[src/rtl/iterative_multiplier.sv]
// Unsigned N-bit shift-and-add multiplier: start/done handshake, 2N-bit product after N iterations.
module iterative_multiplier #(
  parameter int N = 4
) (
  input  logic           clk,
  input  logic           reset,
  input  logic           start,
  input  logic [N-1:0]   A,
  input  logic [N-1:0]   B,
  output logic [2*N-1:0] P,
  output logic           busy,
  output logic           done
);

  localparam int CW = $clog2(N + 1);

  typedef enum logic [1:0] {IDLE, CALC, DONE} state_t;

  state_t         state, next_state;
  logic [2*N-1:0] mcand, acc, sum;
  logic [N-1:0]   mplier;
  logic [CW-1:0]  cnt;
  logic           last;

  always_comb begin
    last = (cnt == CW'(N - 1));
    sum  = mplier[0] ? acc + mcand : acc;
    busy = (state != IDLE);
    done = (state == DONE);
  end

  always_ff @(posedge clk) begin
    if (reset) state <= IDLE;
    else       state <= next_state;
  end

  always_comb begin
    next_state = state;
    case (state)
      IDLE:    if (start) next_state = CALC;
      CALC:    if (last)  next_state = DONE;
      DONE:    next_state = IDLE;
      default: next_state = IDLE;
    endcase
  end

  // P is written only on the final iteration so it holds across later operations.
  always_ff @(posedge clk) begin
    if (reset) begin
      mcand  <= '0;
      mplier <= '0;
      acc    <= '0;
      cnt    <= '0;
      P      <= '0;
    end else begin
      case (state)
        IDLE: begin
          if (start) begin
            mcand  <= {{N{1'b0}}, A};
            mplier <= B;
            acc    <= '0;
            cnt    <= '0;
          end
        end
        CALC: begin
          acc    <= sum;
          mcand  <= mcand << 1;
          mplier <= mplier >> 1;
          cnt    <= cnt + CW'(1);
          if (last) P <= sum;
        end
        default: ;
      endcase
    end
  end

endmodule

[config.mk]
export PLATFORM = asap7
export DESIGN_NAME = iterative_multiplier
export DESIGN_NICKNAME = d
export VERILOG_FILES = /design/src/rtl/iterative_multiplier.sv
export SDC_FILE = /design/constraint.sdc
export NUM_CORES = 1
export LEC_CHECK = 0
export BUFFER_PORTS_ARGS = -buffer_cell BUFx4_ASAP7_75t_R
export CAP_MARGIN = 30
export CORE_MARGIN = 1.2
export CORE_UTILIZATION = 55
export CORNER = WC
export CTS_BUF_LIST = BUFx8_ASAP7_75t_R
export DETAILED_ROUTE_END_ITERATION = 16
export PLACE_DENSITY = 0.76
export SETUP_SLACK_MARGIN = 50.0
export SYNTH_ARGS = -nofsm -noshare
export SYNTH_HDL_FRONTEND = slang
export SYNTH_SLANG_ARGS = --single-unit
[constraint.sdc]
# times in ps, capacitances in fF
create_clock -name clk -period 500 [get_ports clk]
set_input_delay 50 -clock clk [delete_from_list [all_inputs] [get_ports clk]]
set_output_delay 50 -clock clk [all_outputs]
set_load 2 [all_outputs]
# ---- After elaboration in Yosys (flattened, before gate mapping)
# Cells that the tools add are included.
dict set report word_totals {
  output_inout_bits 10
  elab_cells 31
  regBits 33
  in_bits 11
}
dict set report op_classes {
  n_mux 12
  n_eq_ne 5
  n_reduce_logical 6
  n_addsub 2
}
# op count
set ops {}
lappend ops {{8-bit case mux with 2 select lines} 2}
lappend ops {{8-bit two-way mux} 3}
lappend ops {{8-bit adder} 1}
lappend ops {{4-bit case mux with 2 select lines} 1}
lappend ops {{3-bit case mux with 2 select lines} 1}
lappend ops {{2-bit AND reduction} 3}
lappend ops {{2-bit two-way mux} 2}
lappend ops {{4-bit two-way mux} 1}
lappend ops {{2-bit inequality test (second input constant)} 2}
lappend ops {{2-bit case mux with 2 select lines} 1}
lappend ops {{2-bit nonzero test} 2}
lappend ops {{3-bit by 1-bit adder with 3-bit output (second input constant)} 1}
lappend ops {{3-bit by 2-bit == test with 1-bit output (second input constant)} 1}
lappend ops {{3-bit two-way mux} 1}
lappend ops {{2-bit by 1-bit == test with 1-bit output (second input constant)} 1}
lappend ops {{2-bit == test (second input constant)} 1}
lappend ops {{2-bit zero test} 1}

# ---- Logic depth before layout (Yosys ltp)
# Gate-level depths: netlist (run 1).
dict set report logic_depth {
  depth_word 3
  ltp_mapped 9
  ltp_nobuf 7
}

# ---- Least setup slack after synthesis (run 1)
# No wires, ideal clock.
dict set report synth_timing {
  kind {flip-flop to flip-flop}
  startpoint {register acc[0]}
  endpoint {register P[4]}
  t_arrival_ps 455.8
  required_ps 491.5
  n_path_buf 1
  stages_incl_launch_ff 9
  period_less_slack_ps 464.3
  setup_slack_ps 35.7
  setup_ps 8.5
  path_cell_list {DFFHQNx1 > NOR2x1 > FAx1 > MAJx2 > MAJx2 > XNOR2x2 > OR3x1 > AO32x1 > BUFx2}
}
dict set report synth_via {
  elab_chain_len 2
}
# item line_no
set synth_lines {}
lappend synth_lines {{start, declared} 20} ;# logic [2*N-1:0] mcand, acc, sum;
lappend synth_lines {{start signal, assigned} 66} ;# acc <= sum;
lappend synth_lines {{8-bit adder} 27} ;# sum = mplier[0] ? acc + mcand : acc;
lappend synth_lines {{8-bit two-way mux} 27}
lappend synth_lines {{end signal, assigned} 70} ;# if (last) P <= sum;
lappend synth_lines {{end, declared} 10} ;# output logic [2*N-1:0] P,
# No other way between the ends.
# A chain may end at the register's enable or synchronous reset.

# ---- Final worst setup path (run 1)
dict set report layout_timing {
  startpoint {register cnt[0]}
  endpoint {register P[5]}
}
dict set report layout_via {
  elab_chain_len 2
}
# item line_no
set layout_lines {}
lappend layout_lines {{start, declared} 22} ;# logic [CW-1:0] cnt;
lappend layout_lines {{start signal, assigned} 69} ;# cnt <= cnt + CW'(1);
lappend layout_lines {{3-bit by 2-bit == test with 1-bit output} 26} ;# last = (cnt == CW'(N - 1));
lappend layout_lines {{2-bit AND reduction (no source line)} -}
# No other way between the ends.

==> flow_summary.json, run 1 <==
{
  "p_seq_frac": 0.476,
  "max_freq_mhz": 2290,
  "rows": 26,
  "rr_startpoint": "cnt[0]$_SDFFE_PP0P_",
  "synth_async_sr_flop_share": 0,
  "initial_core_util": 0.585,
  "synth_largest_area_cell": "DFFHQNx1",
  "swShare": 0.245,
  "port_buffers": 20,
  "fillers": 277,
  "worstPathRequired_ps": 547,
  "post_drt_wl_per_cell_um": 1.83,
  "leakage_nw": 432,
  "outcome": "completed",
  "cts_tree": "done",
  "final_common_cell": "DFFHQNx1",
  "grtUsageTotal": 0.0704,
  "ant_nets": 0,
  "setup.worst_path.start": "cnt[0]$_SDFFE_PP0P_",
  "multi_input_area_um2": 17.4,
  "firstDrtPassIters": 3,
  "path_class": "flip-flop to flip-flop",
  "postCtsResizedCells": 0,
  "cap_violations": 0,
  "hold_end": "cnt[2]$_SDFFE_PP0P_",
  "synth_nets": 249,
  "area_growth_pct": 11.5,
  "hold_depth": 3,
  "pwr-share-comb": 0.133,
  "synth_ff_type": "DFFHQNx1",
  "grt_setup_unrepaired": "false",
  "min_from": "reset",
  "slew_viol_final": 0,
  "clk_path_buf_depth": 2,
  "r2r_setup_slack_ps": 63,
  "min_path_type": "input pin to flip-flop",
  "post-cts-setup-buffer-count": 0,
  "pwr_density_cell_mw_per_mm2": 4150,
  "layout-drive-gt1-share": 0.367,
  "fin_worst_skew_ps": 3.19,
  "die_height_um": 9.81,
  "antenna_cells": 0,
  "crit_path_max_fanout": 11,
  "ys_types": 37,
  "synth.top_cell.area_share": 0.319,
  "finalSetupViolCount": 0,
  "io_pins": 21,
  "grt_overflow": 0,
  "arrival_ps": 484,
  "hpwl_um": 380,
  "syn_area_per_cell_um2": 0.127,
  "ir_drop_mv": 1.30,
  "r2r_end": "P[5]$_SDFFE_PP0P_",
  "grt_pass1_wl_um": 876,
  "final_util": 0.653,
  "hold_viol_final": 0,
  "endpoint_kind": "flip-flop",
  "mostFrequentLayoutCells": "33 x DFFHQNx1, 24 x INVx1, 20 x BUFx4, 16 x NOR2x1, 15 x NAND2x1",
  "grt_pass1_vias": 1895,
  "vias_per_cell": 7.02,
  "seq_area_um2": 9.62,
  "switchingPower_uw": 34.2,
  "layout_min_cycle_time_ps": 437,
  "via_count": 2127,
  "p_int_uw": 105,
  "die_w_um": 9.81,
  "path_clk_slew_ps": 22,
  "place.gp.congestion": 0.558,
  "final_nets": 262,
  "r2r_cells": 6,
  "tns_ps": 0,
  "power_frac_clock": 0.391,
  "ys_warn_count": 1,
  "grt_max_degree": 21,
  "wl_um": 553,
  "ctsHoldBuffers": 0,
  "cts-root-buf": "BUFx8",
  "synth_area_leaders": "DFFHQNx1 32%, NOR2x1 4.6%, OA211x2 4.6%",
  "cts_num_sinks": 33,
  "coreArea_um2": 51.6,
  "ys_ff_latch": 33,
  "synth_area_um2": 30.2,
  "drc": 0,
  "yosysSeqAreaShare": 0.319,
  "max-slew-margin-rel": 0.386,
  "cts_made_buffers": 5,
  "tightest_slew_ps": 197,
  "synth_cells": 237,
  "htree_levels": 2,
  "worstSetupStartpointType": "flip-flop",
  "final.period_utilization": 0.875,
  "clock_latency_ps": 67,
  "die-area_um2": 96.2,
  "drt-initial-drc-count": 63
}
-- worst max path at each step --
stage,depth (start not counted),end,slack (ps)
final,6,P[5]$_SDFFE_PP0P_,63
after global routing,7,acc[4]$_SDFFE_PP0P_,51
after CTS,7,acc[4]$_SDFFE_PP0P_,58
after detailed placement,7,acc[4]$_SDFFE_PP0P_,58
after global placement,7,acc[4]$_SDFFE_PP0P_,67
after floorplan,8,P[4]$_SDFFE_PP0P_,43
-- kinds of logic (layout without fill, tap and decap cells) --
kind of cell               after synthesis  in the layout  synth area share
and+or+nand+nor                         77             77             0.234
AOI/OAI and AO/OA                       62             62             0.263
buffers and inverters                   50             64             0.106
DFF                                     33             33             0.319
xor gates and xnor gates                10             10            0.0541
adders and majority gates                5              5            0.0242
-- registers in the layout (all words and copies together), names as in the netlist --
| signal | count |
|---|---|
| mplier | 4 |
| P | 8 |
| state | 2 |
| cnt | 3 |
| mcand | 8 |
| acc | 8 |
-- final cells by class --
cell class | count | share of cell area
sequential | 33 | 0.286
tap | 52 | 0.0450
inverter | 24 | 0.0316
multi-input combinational | 154 | 0.516
clock buffer | 6 | 0.0312
clock inverter | 2 | 0.00346
timing repair buffer | 32 | 0.0871
-- cell usage after synthesis (5+ instances only) --
cell type / instances
OAI21x1: 6
AND2x2: 11
AOI211x1: 6
AND4x1: 5
OA21x2: 8
XOR2x2: 5
NAND2x1: 15
DFFHQNx1: 33
AOI21x1: 6
AND3x1: 7
NOR2x1: 16
AO221x1: 6
OR3x1: 10
BUFx3: 5
OA211x2: 12
AO32x1: 6
INVx1: 23
BUFx2: 18
-- critical path, cell delays in order (launching register included) --
cell and delay (ps):
DFFHQNx1 101, OR2x2 46, OR5x1 105, INVx2 54, AND2x2 43, OA211x2 38, AO221x1 29
-- power groups by stage --
stage	sequential, mW	clock (mW)	combinational [mW]
final	0.0665	0.0546	0.0185
after global routing	0.0666	0.0574	0.0194
after CTS	0.0665	0.0552	0.0181
after detailed placement	0.0685	0	0.0181
after global placement	0.0684	0	0.0179
after floorplan	0.0671	0	0.0165
-- per-stage QoR --
stage / power, mW / std cells / hold WS, ps / cell area (µm²) / setup WS [ps]
2_1_floorplan: 0.0836 / 237 / 78.8 / 30.2 / 42.6
3_3_place_gp: 0.0864 / 292 / 83.2 / 32.3 / 66.5
3_5_place_dp: 0.0866 / 292 / 84.6 / 32.3 / 58.0
4_1_cts: 0.140 / 300 / 60.0 / 33.4 / 57.8
5_1_grt: 0.143 / 303 / 59.8 / 33.7 / 51.0
6_report: 0.140 / 303 / 60.6 / 33.7 / 62.6
-- layer usage --
metal	part of all wire	wire (µm)	GRT usage
M4	0.069	38	0.0262
M5	0.029	16	0.0238
M6	0	0	0
M3	0.51	282	0.142
M2	0.39	215	0.149
M7	0	0	0
Note: power is estimated with default switching activity, not from simulation.
==> inputs of run 2 (changes only) <==
- ABC_AREA: unset -> 1
==> flow_summary.json, run 2 <==
{
  "final_common_cell": "DFFHQNx1",
  "synth_async_sr_flop_share": 0,
  "mostFrequentLayoutCells": "33 x DFFHQNx1, 32 x INVx1, 30 x NOR2x1, 22 x OAI21x1",
  "firstDrtPassIters": 2,
  "pre_cts_slack_ps": 93.9,
  "layout-drive-gt1-share": 0.296,
  "area_growth_pct": 11.7,
  "layout_min_cycle_time_ps": 404,
  "post_drt_wl_per_cell_um": 1.49,
  "grt_max_degree": 16,
  "synth_area_leaders": "DFFHQNx1 33%, NOR2x1 8.9%, OAI21x1 8.7%",
  "crit_path_top_delay_cell": "DFFHQNx1",
  "htree_levels": 2,
  "path_class": "flip-flop to flip-flop",
  "max_freq_mhz": 2470,
  "synth_nets": 246,
  "place.gp.congestion": 0.500,
  "path_clk_slew_ps": 21,
  "arrival_ps": 449,
  "vias_per_cell": 6.14,
  "coreArea_um2": 50.8,
  "clk_path_buf_depth": 2,
  "final.period_utilization": 0.808,
  "yosys.area_share.adder": 0.00694,
  "ir_drop_mv": 1.93,
  "cts_made_buffers": 5,
  "grt_setup_unrepaired": "false",
  "grtUsageTotal": 0.0621,
  "outcome": "completed",
  "ant_nets": 0,
  "worst_slack_ps": 95.9,
  "final_cells": 305,
  "slowest_delay_ps": 110,
  "synth_commonest_cells": "33 x DFFHQNx1, 31 x INVx1, 30 x NOR2x1, 22 x OAI21x1, 20 x NAND2x1",
  "wl_um": 455,
  "critPathBufInv": 2,
  "cts-root-buf": "BUFx8",
  "initial_core_util": 0.579,
  "cpLargestDelayFamily": "flip-flops",
  "hpwl_um": 367,
  "synth_largest_area_cell": "DFFHQNx1",
  "ys_ff_latch": 33,
  "synth_comb_area_leader": "compound AO/OA/AOI/OAI gates",
  "rows": 26,
  "grt_overflow": 0,
  "via_count": 1873,
  "m4_length_um": 36,
  "reg_top3": "P: 8 flops, acc: 8 flops, mcand: 8 flops",
  "drt-initial-drc-count": 20,
  "die-area_um2": 94.4,
  "crit_path_max_fanout": 5,
  "finalSetupViolCount": 0,
  "synth_area_um2": 29.4,
  "synth_ff_type": "DFFHQNx1",
  "ys_warn_count": 1,
  "worstPathRequired_ps": 544,
  "leakage_nw": 420,
  "cts_num_sinks": 33,
  "synth_compound_area_frac": 0.281,
  "max-slew-margin-rel": 0.645,
  "slew_viol_final": 0,
  "die_w_um": 9.71,
  "p_total_uw": 132,
  "worstSetupStartpointType": "flip-flop",
  "route.m3.wl_um": 227,
  "endpoint_kind": "flip-flop",
  "clock_latency_ps": 66,
  "ys_types": 32,
  "io_pins": 21,
  "port_buffers": 20,
  "yosys.area_share.simple": 0.228,
  "postCtsResizedCells": 0,
  "grt_pass1_wl_um": 772,
  "drc": 0,
  "drt-m2-wl_um": 183,
  "min_path_type": "input pin to flip-flop",
  "post-cts-setup-buffer-count": 0,
  "yosysSeqAreaShare": 0.327,
  "synth_xor_area_frac": 0.0505,
  "cts_tree": "done",
  "synth_cells": 234,
  "hold_viol_final": 0,
  "syn_area_per_cell_um2": 0.126,
  "tns_ps": 0,
  "tightest_slew_ps": 114,
  "placed_cells": 297,
  "antenna_cells": 0,
  "synth.top_cell.area_share": 0.327,
  "die_height_um": 9.71,
  "pwr_density_cell_mw_per_mm2": 4030,
  "crit_chain": "INVx1 -> FAx1 -> INVx1 -> NAND2x1 -> NOR2x1 -> NOR2x1 -> OAI21x1 -> AOI21x1 -> OAI21x1 -> AOI21x1",
  "fin_worst_skew_ps": 2.99,
  "cap_violations": 0,
  "synth.most_common_cell": "DFFHQNx1",
  "final_nets": 264,
  "ctsHoldBuffers": 0,
  "grt_pass1_vias": 1792,
  "fillers": 276
}
run 2: per-stage QoR:
step / hold WS, ps / area (µm²) / util
6_report: 27.1 / 32.9 / 0.647
5_1_grt: 28.0 / 32.9 / 0.647
3_3_place_gp: 76.6 / 31.8 / 0.627
4_1_cts: 26.5 / 32.9 / 0.647
3_5_place_dp: 77.6 / 31.8 / 0.627
2_1_floorplan: 70.4 / 29.4 / -
run 2: kinds of logic (layout without fill, tap and decap cells):
| logic type | after synthesis | in the layout |
|---|---|---|
| buffers and inverters | 49 | 68 |
| adder cells (fa/ha/maj) | 1 | 1 |
| XOR/XNOR | 9 | 9 |
| flip-flops | 33 | 33 |
| AO/OA/AOI/OAI | 69 | 69 |
| AND/OR/NAND/NOR | 73 | 73 |
run 2: report_power, final:
| part | leakage, nW | switching (mW) | total, mW | internal (mW) |
|---|---|---|---|---|
| Sequential | 85.9 | 0.00258 | 0.0666 | 0.0639 |
| Clock | 18.3 | 0.0213 | 0.0489 | 0.0276 |
| Combinational | 316 | 0.00938 | 0.0169 | 0.00725 |
run 2: worst paths after layout:
| path | from | slack, ps | endpoint | cells after the start |
|---|---|---|---|---|
| worst max-delay path | mcand[1]$_SDFFE_PP0P_ | 96 | acc[6]$_SDFFE_PP0P_ | 10 |
| worst min-delay path | reset | 27 | acc[6]$_SDFFE_PP0P_ | 2 |
| worst max register to register | mcand[1]$_SDFFE_PP0P_ | 96 | acc[6]$_SDFFE_PP0P_ | 10 |
| worst min register to register | P[4]$_SDFFE_PP0P_ | 77 | P[4]$_SDFFE_PP0P_ | 1 |
run 2: metal layers:
layer / vias to the layer above / track usage / share of wire
M3: 60 / 0.129 / 0.50
M2: 1016 / 0.133 / 0.40
M7: - / 0 / 0
M6: 0 / 0 / 0
M5: 0 / 0.0130 / 0.015
M1: 786 / - / -
M4: 11 / 0.0247 / 0.079
run 2: final cells by class:
cell class              count  area (µm²)  area share
flip-flops and latches     33        9.62       0.293
inverters                  35        1.60      0.0488
clock buffers               5       0.875      0.0266
repair buffers             25        2.41      0.0732
multi-input cells         152        16.7       0.508
clock inverters             3       0.160     0.00488
well taps                  52        1.52      0.0461
==> inputs of run 3 (changes only) <==
- ABC_AREA: 1 -> 0
- PLACE_DENSITY: 0.76 -> 0.79
- clock period: 500 -> 350 ps (I/O delays scaled with it)
==> flow_summary.json, run 3 (synthesis results as in run 1) <==
{
  "final_util": 0.779,
  "final_nets": 325,
  "holdWs_ps": 45.2,
  "grt_pass1_vias": 2405,
  "firstDrtPassIters": 4,
  "grt_overflow": 0,
  "worst_slack_ps": -71.0,
  "arrival_ps": 481,
  "antenna_cells": 0,
  "endpoint_kind": "flip-flop",
  "die_w_um": 9.81,
  "area_growth_pct": 33.1,
  "crit_path_max_fanout": 4,
  "cts_tree": "done",
  "hpwl_um": 449,
  "crit_end": "acc[4]$_SDFFE_PP0P_",
  "slowest_delay_ps": 93,
  "cts_made_buffers": 5,
  "drc": 0,
  "fin_worst_skew_ps": 3.44,
  "setup.worst_path.start": "mcand[0]$_SDFFE_PP0P_",
  "clk_path_buf_depth": 2,
  "clock_latency_ps": 67,
  "crit_chain": "NOR2x2 -> FAx1 -> MAJx2 -> MAJx2 -> XNOR2x2 -> OA211x2 -> AO221x1",
  "final_common_cell": "BUFx2",
  "r2r_cells": 7,
  "rows": 26,
  "violations": "setup timing",
  "min_path_type": "input pin to flip-flop",
  "r2r_setup_slack_ps": -71,
  "vias_per_cell": 7.08,
  "leakage_nw": 582,
  "io_pins": 21,
  "path_class": "flip-flop to flip-flop",
  "finalSetupViolCount": 12,
  "grt_setup_unrepaired": "true",
  "mostFrequentLayoutCells": "37 x BUFx2, 33 x DFFHQNx1, 22 x INVx1, 20 x BUFx3, 18 x BUFx4",
  "final.period_utilization": 1.20,
  "cts_num_sinks": 33,
  "slew_viol_final": 0,
  "crit_top_cell": "MAJx2",
  "coreArea_um2": 51.6,
  "ir_drop_mv": 1.87,
  "via_count": 2590,
  "drt-initial-drc-count": 71,
  "die-area_um2": 96.2,
  "worstSetupStartpointType": "flip-flop",
  "p_total_uw": 213,
  "r2r_end": "acc[4]$_SDFFE_PP0P_",
  "port_buffers": 20,
  "initial_core_util": 0.585,
  "pwr_density_cell_mw_per_mm2": 5310,
  "grt_pass1_wl_mm": 1.15,
  "die_height_um": 9.81,
  "layout-drive-gt1-share": 0.510,
  "placed_cells": 328,
  "final_cells": 366,
  "max-slew-margin-rel": 0.689,
  "tightest_slew_ps": 99.4,
  "pre_cts_slack_ps": -66.3,
  "max_freq_mhz": 2380,
  "hold_viol_final": 0,
  "ant_nets": 0,
  "path_clk_slew_ps": 22,
  "crit_path_top_delay_cell": "DFFHQNx1",
  "reg_top3": "P: 8 flops, acc: 8 flops, mcand: 8 flops",
  "grt_max_degree": 13,
  "post_drt_wl_per_cell_um": 2.05,
  "outcome": "finished, violations left",
  "grtUsageTotal": 0.0937,
  "rr_startpoint": "mcand[0]$_SDFFE_PP0P_",
  "cts-root-buf": "BUFx8",
  "wl_um": 751,
  "htree_levels": 2,
  "place.gp.congestion": 0.534,
  "cap_violations": 0,
  "layout_min_cycle_time_ps": 421,
  "worstPathRequired_ps": 410
}
==> run 3: cell count changes in the layout (fill, tap and decap cells not counted), moves of 8 or more <==
cell,delta
NAND2x1,-8
BUFx2,+32
INVx1,-10
BUFx3,+20
NOR2x1,-15
OAI21x1,-15
BUFx6f,+15
OR3x1,+10
OA211x2,+9
==> run 3: stage by stage <==
| stage | TNS, ps | instance area [µm²] |
|---|---|---|
| 2_1_floorplan | -622 | 30.6 |
| 5_1_grt | -742 | 40.2 |
| 3_5_place_dp | -642 | 35.4 |
| 4_1_cts | -567 | 39.6 |
| 3_3_place_gp | -585 | 35.4 |
| 6_report | -638 | 40.2 |
==> run 3: cell type report <==
| type | count | area, µm² |
|---|---|---|
| clock buffer | 6 | 1.05 |
| clock inverter | 2 | 0.117 |
| fill | 206 | 11.4 |
| inverter | 24 | 1.12 |
| multi-input combinational | 158 | 18.2 |
| sequential | 33 | 9.62 |
| tap | 52 | 1.52 |
| timing repair buffer | 91 | 8.59 |
==> run 3: worst min path at each step <==
stage | start | endpoint | cells past startpoint | slack, ps
after global routing | A[2] | mcand[2]$_SDFFE_PP0P_ | 4 | 46
final | A[3] | mcand[3]$_SDFFE_PP0P_ | 4 | 45
after floorplan | start | state[0]$_SDFFE_PP0P_ | 3 | 73
after global placement | mplier[2]$_SDFFE_PP0P_ | mplier[2]$_SDFFE_PP0P_ | 1 | 85
after CTS | B[1] | mplier[1]$_SDFFE_PP0P_ | 4 | 47
after detailed placement | mplier[1]$_SDFFE_PP0P_ | mplier[1]$_SDFFE_PP0P_ | 1 | 87
==> run 3: layer usage <==
metal	wire, µm	part of all wire	global-route usage
M2	239	0.32	0.183
M5	23	0.031	0.0302
M6	0	0	0
M4	76	0.10	0.0221
M3	413	0.55	0.213
M7	0	0	0
==> run 3: critical path, delay by kind of cell (launching register included) <==
family                     cells  cell delay (ps)
adders and majority gates      3              130
AOI/OAI and AO/OA              2               99
DFF                            1               93
xor gates and xnor gates       1               65
and+or+nand+nor                1               27
==> run 3: what timing repair did <==
item,in CTS,in global routing
setup buffers,21,5
cloned,4,0
pin swaps,23,15
setup endpoints to repair,29,31
gates resized for setup,34,7
hold buffers,0,0
==> run 3: power breakdown <==
part | internal, mW | switching (mW) | total (mW)
Clock | 0.0467 | 0.0320 | 0.0787
Combinational | 0.0204 | 0.0201 | 0.0410
Sequential | 0.0911 | 0.00237 | 0.0936
Total | 0.158 | 0.0544 | 0.213
